--- src/rtl/sprite_arb_pkg.sv ---
// Shared constants and types for the sprite ROM arbiter.
package sprite_arb_pkg;

  localparam int unsigned ROM_LAT_MAX = 3;
  localparam int unsigned N_REQ_MAX   = 8;

  typedef logic [2:0] req_id_t;

  localparam req_id_t REQ_PLAYER = 3'd0;
  localparam req_id_t REQ_ALIEN  = 3'd1;
  localparam req_id_t REQ_BULLET = 3'd2;
  localparam req_id_t REQ_SHIELD = 3'd3;

endpackage

--- src/rtl/rr_priority_picker.sv ---
// Combinational round-robin picker: first eligible index at or after ptr, with wrap.
module rr_priority_picker #(
  parameter int unsigned N     = 4,
  parameter int unsigned IDX_W = (N > 1) ? $clog2(N) : 1
) (
  input  logic [N-1:0]     elig,
  input  logic [IDX_W-1:0] ptr,
  output logic [N-1:0]     onehot,
  output logic [IDX_W-1:0] idx,
  output logic             any
);

  logic [2*N-1:0] dbl;

  always_comb begin
    // Lower copy masked below ptr; upper copy unmasked supplies the wrap-around.
    dbl = {elig, elig};
    for (int unsigned i = 0; i < N; i++) begin
      dbl[i] = elig[i] && (i >= 32'(ptr));
    end
    onehot = '0;
    idx    = '0;
    any    = 1'b0;
    for (int unsigned i = 0; i < 2*N; i++) begin
      if (!any && dbl[i]) begin
        any                          = 1'b1;
        idx                          = IDX_W'((i < N) ? i : i - N);
        onehot[(i < N) ? i : i - N]  = 1'b1;
      end
    end
  end

endmodule

--- src/rtl/sprite_rom_arbiter.sv ---
// Round-robin arbiter sharing the sprite ROM; returns data tagged with requester id.
// Define SPRITE_ARB_FIXED_PRIO_EN for fixed (lowest index wins) priority.
module sprite_rom_arbiter
  import sprite_arb_pkg::*;
#(
  parameter int unsigned N_REQ   = 4,
  parameter int unsigned ADDR_W  = 10,
  parameter int unsigned DATA_W  = 12,
  parameter int unsigned ROM_LAT = 1
) (
  input  logic                       clk,
  input  logic                       reset,
  input  logic [N_REQ-1:0]           req,
  input  logic [N_REQ*ADDR_W-1:0]    req_addr,
  output logic [N_REQ-1:0]           gnt,
  output logic                       rom_en,
  output logic [ADDR_W-1:0]          rom_addr,
  input  logic [DATA_W-1:0]          rom_data,
  output logic                       rd_valid,
  output logic [$clog2(N_REQ)-1:0]   rd_id,
  output logic [DATA_W-1:0]          rd_data
);

  localparam int unsigned ID_W = $clog2(N_REQ);

  logic [N_REQ-1:0]  elig;
  logic [N_REQ-1:0]  win_onehot;
  logic [ID_W-1:0]   win_idx;
  logic              win_any;
  logic [ID_W-1:0]   ptr;
  logic [ADDR_W-1:0] sel_addr;
  req_id_t           gnt_id;
  logic [ROM_LAT-1:0] tag_v;
  req_id_t           tag_id [ROM_LAT];

  // A requester in its acknowledge cycle is not eligible again.
  assign elig = req & ~gnt;

  rr_priority_picker #(
    .N     (N_REQ),
    .IDX_W (ID_W)
  ) u_picker (
    .elig   (elig),
    .ptr    (ptr),
    .onehot (win_onehot),
    .idx    (win_idx),
    .any    (win_any)
  );

  always_comb begin
    sel_addr = '0;
    for (int unsigned i = 0; i < N_REQ; i++) begin
      if (win_onehot[i]) sel_addr = req_addr[i*ADDR_W +: ADDR_W];
    end
  end

`ifdef SPRITE_ARB_FIXED_PRIO_EN
  assign ptr = '0;
`else
  always_ff @(posedge clk or negedge reset) begin
    if (!reset) begin
      ptr <= '0;
    end else if (win_any) begin
      ptr <= (32'(win_idx) == N_REQ - 1) ? '0 : win_idx + 1'b1;
    end
  end
`endif

  // Tag pipeline is fed from the registered grant so its output lines up with rom_data.
  always_ff @(posedge clk or negedge reset) begin
    if (!reset) begin
      gnt      <= '0;
      rom_en   <= 1'b0;
      rom_addr <= '0;
      gnt_id   <= '0;
      tag_v    <= '0;
      for (int unsigned i = 0; i < ROM_LAT; i++) tag_id[i] <= '0;
    end else begin
      gnt    <= win_onehot;
      rom_en <= win_any;
      if (win_any) begin
        rom_addr <= sel_addr;
        gnt_id   <= req_id_t'(win_idx);
      end
      tag_v[0]  <= rom_en;
      tag_id[0] <= gnt_id;
      for (int unsigned i = 1; i < ROM_LAT; i++) begin
        tag_v[i]  <= tag_v[i-1];
        tag_id[i] <= tag_id[i-1];
      end
    end
  end

  assign rd_valid = tag_v[ROM_LAT-1];
  assign rd_id    = tag_id[ROM_LAT-1][ID_W-1:0];
  assign rd_data  = rom_data;

endmodule

--- config.mk ---
export PLATFORM = asap7
export DESIGN_NAME = sprite_rom_arbiter
export DESIGN_NICKNAME = d
export VERILOG_FILES = /design/src/rtl/sprite_arb_pkg.sv /design/src/rtl/rr_priority_picker.sv /design/src/rtl/sprite_rom_arbiter.sv
export SDC_FILE = /design/constraint.sdc
export NUM_CORES = 1
export LEC_CHECK = 0
export BUFFER_PORTS_ARGS = -buffer_cell BUFx3_ASAP7_75t_R
export CAP_MARGIN = 20
export CORE_ASPECT_RATIO = 1.5
export CORE_UTILIZATION = 44
export CORNER = BC
export CTS_CLUSTER_SIZE = 24
export DETAILED_ROUTE_END_ITERATION = 8
export MAX_ROUTING_LAYER = M5
export PLACE_DENSITY = 0.9
export SLEW_MARGIN = 0
export SYNTH_ARGS = -nofsm -noshare
export SYNTH_HDL_FRONTEND = slang
export SYNTH_SLANG_ARGS = --single-unit
--- constraint.sdc ---
# times in ps, capacitances in fF
create_clock -name clk -period 220 [get_ports clk]
set_input_delay 44 -clock clk [delete_from_list [all_inputs] [get_ports clk]]
set_output_delay 44 -clock clk [all_outputs]
set_load 0.5 [all_outputs]
==> results of run 1 <==
==> power groups by stage <==
stage	sequential (uW)	combinational [uW]	clock, uW
2_1_floorplan	297	311	0
3_3_place_gp	300	420	0
3_5_place_dp	302	422	0
4_1_cts	297	423	83.1
5_1_grt	301	443	87.9
6_report	297	421	83.0
==> worst max-delay path, cell delays in order (launching register included) <==
cell and delay (ps):
DFFASRHQNx1 52, OA211x2 39, INVx1 11, AND4x1 47, AO221x1 29, OA22x2 17
==> final timing paths <==
path,slack (ps),depth (start not counted),to
setup / recovery,13,5,rom_addr[2]
hold / removal,9,1,rd_valid
setup reg to reg,13,5,rom_addr[2]
hold reg to reg,33,1,rd_valid
max in group asynchronous,198,1,tag_id[1]
min in group clk,33,1,rd_valid
==> cell usage in the layout (no fill, tap or decap) <==
master,n
AND2x2,2
AND3x1,1
AND4x1,1
AND4x2,1
AO21x1,2
AO221x1,10
AO22x1,10
AO22x2,1
AO32x2,1
AOI211x1,2
AOI21x1,2
BUFx2,3
BUFx3,64
BUFx8,1
DFFASRHQNx1,22
INVx1,24
NAND2x1,1
NOR2x1,1
NOR3x1,1
OA211x2,2
OA22x2,10
OR2x2,1
OR3x2,2
TIEHIx1,22
==> cells in the mapped netlist (all sizes together) (2+ instances only) <==
cell type	n
OA211	2
AOI21	2
AND2	2
AO22	11
BUF	18
AO221	10
INV	24
AO21	2
OA22	10
DFFASRHQN	22
AOI211	2
OR3	2
AND4	2
==> registers in the layout, summed over array words and instances (netlist names) <==
| name | flops |
|---|---|
| rd_valid | 1 |
| tag_id | 2 |
| gnt_id | 2 |
| rom_en | 1 |
| ptr | 2 |
| gnt | 4 |
| rom_addr | 10 |
==> through the flow <==
step / setup WS (ps) / hold WS [ps]
6_report: 12.6 / 9.34
5_1_grt: 7.42 / 7.82
3_3_place_gp: 17.6 / 33.4
4_1_cts: 15.1 / 9.66
2_1_floorplan: 30.0 / 27.1
3_5_place_dp: 17.0 / 33.5
==> cell type report <==
| cell class | instances | area share |
|---|---|---|
| sequential | 22 | 0.339 |
| multi-input combinational | 51 | 0.269 |
| timing repair buffer | 64 | 0.228 |
| tap | 56 | 0.0664 |
| inverter | 24 | 0.0427 |
| tie | 22 | 0.0391 |
| clock buffer | 4 | 0.0160 |
==> layer usage <==
metal | GRT usage | vias to the layer above | part of all wire | wire length [um]
M1 | - | 519 | - | -
M2 | 0.131 | 693 | 0.31 | 119
M3 | 0.145 | 102 | 0.51 | 193
M4 | 0.0164 | 64 | 0.089 | 34
M5 | 0.0402 | 0 | 0.092 | 35
M6 | - | 0 | 0 | 0
M7 | - | - | 0 | 0
==> cells by family after synthesis <==
family                 count (synthesis)  share of synthesized area
flip-flops                            22                      0.475
other                                  1                    0.00249
AO/OA/AOI/OAI                         40                      0.313
AND/OR/NAND/NOR                       11                     0.0631
buffers and inverters                 42                      0.147
==> impl_metrics.csv, run 1 <==
group,metric,value,unit
final_layout,syn2layout_area_growth,39.9,%
critical_path,critPathLaunch,"gnt[2]",
synthesis,synth_ff_type,"DFFASRHQNx1",
detailed_routing,wl_per_cell,1.57,um
clock_tree,cts_setup_buffers,0,
power,ir_drop,12.4,mV
place,placed_cells,239,
sta,worst_slew_pin_slew,65.9,ps
final_layout,multi_input_area,6.60,um^2
place,post_dp_cell_area,24.2,um^2
critical_path,crit_type,"flip-flop to flip-flop",
grt,grt_pass1_vias,1399,
job,drv_cap,0,
place,place_congestion,0.518,
synthesis,yosys_warnings,1,
floorplan,ios,88,
detailed_routing,viasPerCell,5.67,
critical_path,worstPathRequired,242,ps
final_layout,layout-drive-gt1-share,0.471,
sta,rsz0062_at_grt,"false",
power,power_density,32600,mW/mm^2
power,design_power_total,801,uW
critical_path,worstSetupStartpointType,"flip-flop",
critical_path,crit_fanout,13,
detailed_routing,first_pass_iters,3,
clock_tree,clkSlewWorstSetupHoldPaths,25,ps
power,switchingPower,260,uW
power,p_clk_frac,0.104,
clock_tree,ctsLongestPathBuffers,2,
floorplan,rows,28,
power,intPower,541,uW
sta,skew,3.21,ps
detailed_routing,vias,1378,
power,switching_share,0.325,
floorplan,dieHeight,9.74,um
grt,grt_max_degree,23,
final_layout,fill_cells,203,
power,leakagePower,0.0109,uW
clock_tree,clock_latency,34,ps
synthesis,ys_async_sr_fraction,1.00,
synthesis,synth_area_leaders,"DFFASRHQNx1 (47%), AO221x1 (8.3%), OA22x2 (8.3%), AO22x1 (7.5%), INVx1 (6.0%)",
clock_tree,cts_tree,"built",
place,dp.final_hpwl,308,um
clock_tree,tritoncts.num_buffers,3,
final_layout,antenna_cells,0,
detailed_routing,drt_iter0_drc,66,
grt,grtUsageTotal,0.0893,
synthesis,syn_inst,116,
synthesis,netlist_area,17.6,um^2
synthesis,synth_seq_area_share,0.475,
grt,grt_pass1_wl,627,um
final_layout,register_area,8.34,um^2
critical_path,cp_data_arrival_time,230,ps
sta,fin_crit,207,ps
synthesis,yosysTopAreaCellShare,0.475,
clock_tree,cts_sinks,22,
sta,max_clock_freq,4820,MHz
floorplan,core-area,38.8,um^2
min_path,hold_class,"input port to asynchronous set/reset pin",
floorplan,dieArea,69.7,um^2
sta,relSlewSlack,0.794,
synthesis,synth_cell_types,26,
clock_tree,cts-root-buf,"BUFx2",
run_status,status,"complete, no violations",
synthesis,synth_area_leader_cell,"DFFASRHQNx1",
final_layout,final_nets,246,
sta,finalCritPeriodShare,0.943,
sta,setup_violations,0,
sta,hold_viol_final,0,
synthesis,syn_avg_cell_area,0.151,um^2
final_layout,fin_util,0.634,
detailed_routing,routed_wirelength,382,um
sta,setup_tns,0,ps
clock_tree,cts_resized,0,
sta,slew_violations,0,
final_layout,stdcell_count,243,
power,pwr-share-seq,0.371,
place,portBuffers,63,
critical_path,cp-end-kind,"flip-flop",
critical_path,r2r_start,"gnt[2]",
floorplan,fp.dieW,7.16,um
grt,gr-total-overflow,0,
detailed_routing,final_antenna_net_count,0,
synthesis,synth-seq-cells,22,
power,power_frac_comb,0.526,
clock_tree,htree_num_levels,1,
clock_tree,hold_buffers,0,
detailed_routing,drc,0,
final_layout,stdcell_area,24.6,um^2
floorplan,initial_utilization,0.453,
No activity file was read; power rests on OpenSTA's default activity.
==> inputs of run 2 (changes only) <==
--- a/config.mk
+++ b/config.mk
@@ -5,15 +5,17 @@
 export SDC_FILE = /design/constraint.sdc
 export NUM_CORES = 1
 export LEC_CHECK = 0
+export ABC_AREA = 1
 export BUFFER_PORTS_ARGS = -buffer_cell BUFx3_ASAP7_75t_R
 export CAP_MARGIN = 20
 export CORE_ASPECT_RATIO = 1.5
-export CORE_UTILIZATION = 44
+export CORE_UTILIZATION = 49
 export CORNER = BC
 export CTS_CLUSTER_SIZE = 24
 export DETAILED_ROUTE_END_ITERATION = 8
 export MAX_ROUTING_LAYER = M5
-export PLACE_DENSITY = 0.9
+export PLACE_DENSITY = 0.91
+export SKIP_LAST_GASP = 1
 export SLEW_MARGIN = 0
 export SYNTH_ARGS = -nofsm -noshare
 export SYNTH_HDL_FRONTEND = slang
==> run 2 against run 1 <==
  * Sequential share of layout area decreased by 7.8 points
  * Non-clock buffer count rose by 6
  * Hold slack got worse by 1.5 ps
  * Highest routed layer unchanged
  * First-iteration DRC count is 89% lower
==> impl_metrics.csv, run 2 <==
group,metric,value,unit
run_status,status,"complete, no violations",
sta,fin_crit,213,ps
clock_tree,cts_tree,"built",
synthesis,synth_area_leader_cell,"DFFASRHQNx1",
sta,finalCritPeriodShare,0.969,
synthesis,yosys_warnings,1,
place,place_congestion,0.529,
sta,worst_slack,6.77,ps
clock_tree,clkSlewWorstSetupHoldPaths,27,ps
detailed_routing,wl_per_cell,1.38,um
final_layout,final_nets,327,
critical_path,cp_cell_sequence,"INVx1 > NOR2x2 > NOR3x2 > NAND3x2 > BUFx3 > NOR2x1 > NAND2x1 > OA21x2",
sta,rsz0062_at_grt,"false",
power,switchingPower,459,uW
floorplan,ios,88,
grt,grt_pass1_vias,1912,
final_layout,antenna_cells,0,
synthesis,synth_cell_types,23,
synthesis,synth_ff_type,"DFFASRHQNx1",
synthesis,synth.most_common_cell,"INVx1",
floorplan,fp.dieW,7.77,um
clock_tree,ctsLongestPathBuffers,2,
critical_path,cp_data_arrival_time,236,ps
grt,grt_max_degree,23,
synthesis,synth_commonest_cells,"INVx1 (47), DFFASRHQNx1 (22), NAND3x1 (22), NAND2x1 (18), BUFx2 (16)",
sta,slew_violations,0,
synthesis,synth_area_leaders,"DFFASRHQNx1 (34%), NAND3x1 (14%), INVx1 (8.4%), OAI21x1 (6.7%), NAND2x1 (6.4%)",
detailed_routing,vias,1787,
final_layout,syn2layout_area_growth,30.5,%
synthesis,yosysTopAreaCellShare,0.340,
clock_tree,cts_resized,0,
synthesis,syn_avg_cell_area,0.126,um^2
detailed_routing,viasPerCell,5.42,
sta,timing.hold.ws,7.83,ps
detailed_routing,drt_iter0_drc,7,
grt,grt_pass1_wl,778,um
clock_tree,hold_buffers,0,
job,drv_cap,0,
power,pwr-share-seq,0.301,
final_layout,top_regs,"rom_addr x10, gnt x4",
sta,hold_viol_final,0,
critical_path,slowest_stage,"DFFASRHQNx1",
floorplan,dieArea,82.9,um^2
power,switching_share,0.450,
final_layout,layout-drive-gt1-share,0.310,
critical_path,cp-end-kind,"flip-flop",
synthesis,ys_async_sr_fraction,1.00,
critical_path,max_stage_delay,57,ps
power,power_density,31900,mW/mm^2
detailed_routing,routed_wirelength,456,um
sta,relSlewSlack,0.727,
floorplan,dieHeight,10.7,um
detailed_routing,final_antenna_net_count,0,
power,intPower,560,uW
clock_tree,htree_num_levels,1,
detailed_routing,first_pass_iters,3,
power,power_frac_comb,0.615,
detailed_routing,drc,0,
critical_path,r2r_slack,7,ps
floorplan,initial_utilization,0.512,
final_layout,final_cell_mix,"BUFx3 (69), INVx1 (47), NAND3x1 (22), DFFASRHQNx1 (22), TIEHIx1 (22)",
final_layout,largest_register,"rom_addr",
synthesis,syn_inst,194,
synthesis,synth-seq-cells,22,
critical_path,path_buf_inv,2,
sta,max_clock_freq,4690,MHz
synthesis,synth_seq_area_share,0.340,
floorplan,core-area,47.9,um^2
clock_tree,tritoncts.num_buffers,3,
sta,setup_violations,0,
synthesis,netlist_area,24.5,um^2
power,leakagePower,0.0163,uW
clock_tree,cts-root-buf,"BUFx2",
sta,worst_slew_pin_slew,87.3,ps
sta,setup_tns,0,ps
critical_path,worstSetupStartpointType,"flip-flop",
place,place_ws,12.4,ps
min_path,hold_class,"input port to asynchronous set/reset pin",
clock_tree,cts_sinks,22,
critical_path,crit_fanout,12,
critical_path,crit_family,"simple AND/OR/NAND/NOR gates",
place,dp.final_hpwl,387,um
grt,gr-total-overflow,0,
power,design_power_total,1020,uW
clock_tree,clock_latency,35,ps
final_layout,final_common_cell,"BUFx3",
floorplan,rows,31,
critical_path,worstPathRequired,243,ps
sta,skew,2.86,ps
power,ir_drop,14.3,mV
final_layout,largest_reg_flops,10,
critical_path,crit_type,"flip-flop to flip-flop",
power,p_clk_frac,0.084,
clock_tree,cts_setup_buffers,0,
place,portBuffers,63,
grt,grtUsageTotal,0.0942,
==> run 2: kinds of logic (layout without fill, tap and decap cells) <==
family | count (synthesis) | after routing | synth area share
AO/OA/AOI/OAI | 28 | 28 | 0.131
buffers and inverters | 69 | 122 | 0.161
flip-flops | 22 | 22 | 0.340
other | 1 | 22 | 0.00178
AND/OR/NAND/NOR | 74 | 74 | 0.365
==> run 2: final cells by class <==
type / count / area (um^2)
fill: 268 / 15.9
multi-input combinational: 102 / 12.2
sequential: 22 / 8.34
timing repair buffer: 70 / 6.18
inverter: 48 / 2.11
tap: 62 / 1.81
tie: 22 / 0.962
clock buffer: 4 / 0.394
==> run 2: final timing paths <==
path | start | endpoint | cells after the start
min reg2reg | rom_en | rd_valid | 1
min in group clk | req_addr[25] | rom_addr[5] | 3
max in group asynchronous | reset | gnt_id[1] | 1
max reg2reg | ptr[1] | ptr[0] | 8
max | ptr[1] | ptr[0] | 8
min | reset | gnt[1] | 1
==> run 2: worst register-to-register path, stage by stage (launching register included) <==
cell         delay [ps]
DFFASRHQNx1          57
INVx1                23
NOR2x2               16
NOR3x2               18
NAND3x2              13
BUFx3                22
NOR2x1               18
NAND2x1              16
OA21x2               19
==> run 2: routing by layer <==
layer	part of all wire	wire, um	global-route usage	up-vias
M7	0	0	-	-
M6	0	0	-	0
M5	0.079	36	0.0360	0
M4	0.083	38	0.0204	57
M3	0.55	249	0.158	105
M2	0.29	132	0.137	915
M1	-	-	-	710
==> run 2: stage by stage <==
stage | cells | util | instance area (um^2)
floorplan | 215 | - | 25.4
global placement | 326 | 0.659 | 31.6
detailed placement | 326 | 0.659 | 31.6
CTS | 330 | 0.667 | 32.0
global route | 330 | 0.667 | 32.0
finish | 330 | 0.667 | 32.0
==> run 2: power groups by stage <==
stage | registers, uW | logic [uW] | clock network, uW
global route | 311 | 658 | 90.1
floorplan | 305 | 493 | 0
CTS | 307 | 633 | 86.6
detailed placement | 312 | 632 | 0
finish | 306 | 627 | 85.6
global placement | 311 | 624 | 0
==> inputs of run 3 (changes only) <==
==> constraint.sdc (replaced) <==
# times in ps, capacitances in fF
create_clock -name clk -period 220 [get_ports clk]
set_input_delay 33 -clock clk [delete_from_list [all_inputs] [get_ports clk]]
set_output_delay 33 -clock clk [all_outputs]
set_load 0.5 [all_outputs]
==> run 3 against run 2 <==
  * Hold slack worse by 0.83 ps
  * Non-clock buffer count is 1 higher
  * Final cell count is 0.30% higher
  * Clock power down 16%
  * Fmax up 0.61%
  * Clock skew is 0.12 ps higher
  * Final area hardly changed
  * Count of clock-buffer cells in the layout shrank 1
  * Largest cell class unchanged
==> impl_metrics.csv, run 3 (synthesized netlist as in run 2, its figures left out) <==
group,metric,value,unit
detailed_routing,vias,1735,
critical_path,crit_fanout,10,
final_layout,layout-drive-gt1-share,0.312,
place,place_congestion,0.546,
power,design_power_total,1010,uW
sta,relSlewSlack,0.696,
grt,grt_pass1_vias,1858,
place,dp.final_hpwl,402,um
grt,grt_pass1_wl,799,um
sta,slew_violations,0,
clock_tree,cts-root-buf,"BUFx2",
grt,grt_max_degree,23,
final_layout,final_common_cell,"BUFx3",
final_layout,largest_register,"rom_addr",
final_layout,fin_util,0.667,
power,switchingPower,467,uW
power,p_clk_frac,0.072,
critical_path,crit_type,"flip-flop to flip-flop",
detailed_routing,final_antenna_net_count,0,
clock_tree,cts_setup_buffers,0,
final_layout,fill_cells,252,
detailed_routing,drc,0,
clock_tree,clkSlewWorstSetupHoldPaths,30,ps
final_layout,antenna_cells,0,
clock_tree,cts_sinks,22,
sta,hold_viol_final,0,
power,leakagePower,0.0163,uW
clock_tree,htree_num_levels,1,
critical_path,cp-end-kind,"flip-flop",
place,portBuffers,63,
sta,fin_crit,212,ps
power,switching_share,0.463,
power,intPower,542,uW
floorplan,rows,31,
sta,finalCritPeriodShare,0.963,
critical_path,worstSetupStartpointType,"flip-flop",
clock_tree,cts_tree,"built",
power,power_frac_comb,0.626,
power,power_density,31600,mW/mm^2
floorplan,core-area,47.9,um^2
final_layout,syn2layout_area_growth,30.3,%
critical_path,worstPathRequired,244,ps
final_layout,final_cell_mix,"BUFx3 (69), INVx1 (47), NAND3x1 (22), DFFASRHQNx1 (22), TIEHIx1 (22)",
min_path,hold_class,"input port to asynchronous set/reset pin",
sta,max_clock_freq,4720,MHz
sta,worst_slew_pin_slew,97.2,ps
clock_tree,tritoncts.num_buffers,3,
detailed_routing,routed_wirelength,477,um
floorplan,initial_utilization,0.512,
detailed_routing,wl_per_cell,1.44,um
detailed_routing,first_pass_iters,2,
final_layout,largest_reg_flops,10,
detailed_routing,viasPerCell,5.24,
final_layout,top_regs,"rom_addr x10, gnt x4",
sta,setup_violations,0,
place,post_dp_cell_area,31.6,um^2
grt,gr-total-overflow,0,
floorplan,dieArea,82.9,um^2
final_layout,final_nets,328,
clock_tree,clock_latency,36,ps
final_layout,stdcell_area,31.9,um^2
floorplan,fp.dieW,7.77,um
clock_tree,ctsLongestPathBuffers,2,
floorplan,dieHeight,10.7,um
power,ir_drop,17.5,mV
sta,setup_tns,0,ps
sta,skew,2.98,ps
critical_path,cp_data_arrival_time,236,ps
run_status,status,"complete, no violations",
grt,grtUsageTotal,0.0997,
floorplan,ios,88,
detailed_routing,drt_iter0_drc,58,
power,pwr-share-seq,0.303,
job,drv_cap,0,
sta,rsz0062_at_grt,"false",
## run 3: cell count changes in the layout (fill, tap and decap cells not counted)
cell / delta
INVx3: +1
BUFx8: -1
BUFx2: +1
## run 3: power by group through the flow
stage	clock (uW)	sequential [uW]	combinational [uW]
after global routing	75.9	311	663
after CTS	72.1	306	635
after global placement	0	310	625
final	72.3	306	631
after floorplan	0	305	493
after detailed placement	0	312	634
## run 3: area by class of cell
type	count	area, um^2	share of cell area
clock inverter	1	0.0729	0.00228
inverter	48	2.11	0.0662
tap	62	1.81	0.0566
clock buffer	3	0.219	0.00685
multi-input combinational	102	12.2	0.381
sequential	22	8.34	0.261
timing repair buffer	71	6.25	0.196
tie	22	0.962	0.0301
## run 3: per-layer routing
| metal | GRT usage | vias to the layer above | wire (um) | share of wire |
|---|---|---|---|---|
| M7 | - | - | 0 | 0 |
| M6 | - | 0 | 0 | 0 |
| M5 | 0.0421 | 0 | 42 | 0.088 |
| M4 | 0.0245 | 58 | 33 | 0.069 |
| M3 | 0.172 | 99 | 259 | 0.54 |
| M2 | 0.133 | 866 | 140 | 0.29 |
| M1 | - | 712 | - | - |
## run 3: stage by stage
stage | setup WS [ps] | hold WS [ps] | cells
3_5_place_dp | 12.3 | 34.7 | 326
3_3_place_gp | 16.3 | 33.2 | 326
6_report | 8.07 | 7.00 | 331
2_1_floorplan | 25.5 | 16.1 | 215
4_1_cts | 7.28 | 7.54 | 331
5_1_grt | 0.0171 | 6.50 | 331
## run 3: worst paths after layout
check / startpoint / to / slack, ps / cells past startpoint
min in group clk: req_addr[25] / rom_addr[5] / 9 / 3
worst max-delay path: ptr[1] / rom_addr[5] / 8 / 7
worst min-delay path: reset / gnt[3] / 7 / 2
max in group asynchronous: reset / tag_id[0] / 200 / 2
worst max register to register: ptr[1] / rom_addr[5] / 8 / 7
worst min register to register: rom_en / rd_valid / 34 / 1
## run 3: what timing repair did
| action | CTS | global route |
|---|---|---|
| resized for setup | 0 | 0 |
| endpoints found under the hold margin | 22 | 0 |
| hold buffers | 1 | 0 |
## run 3: worst max-delay path, cell delays in order (launching register included)
cell	delay, ps
DFFASRHQNx1	59
NAND2x1	29
NOR2x2	17
NOR3x2	15
NAND3x2	12
BUFx3	23
OR4x1	28
NAND3x1	14
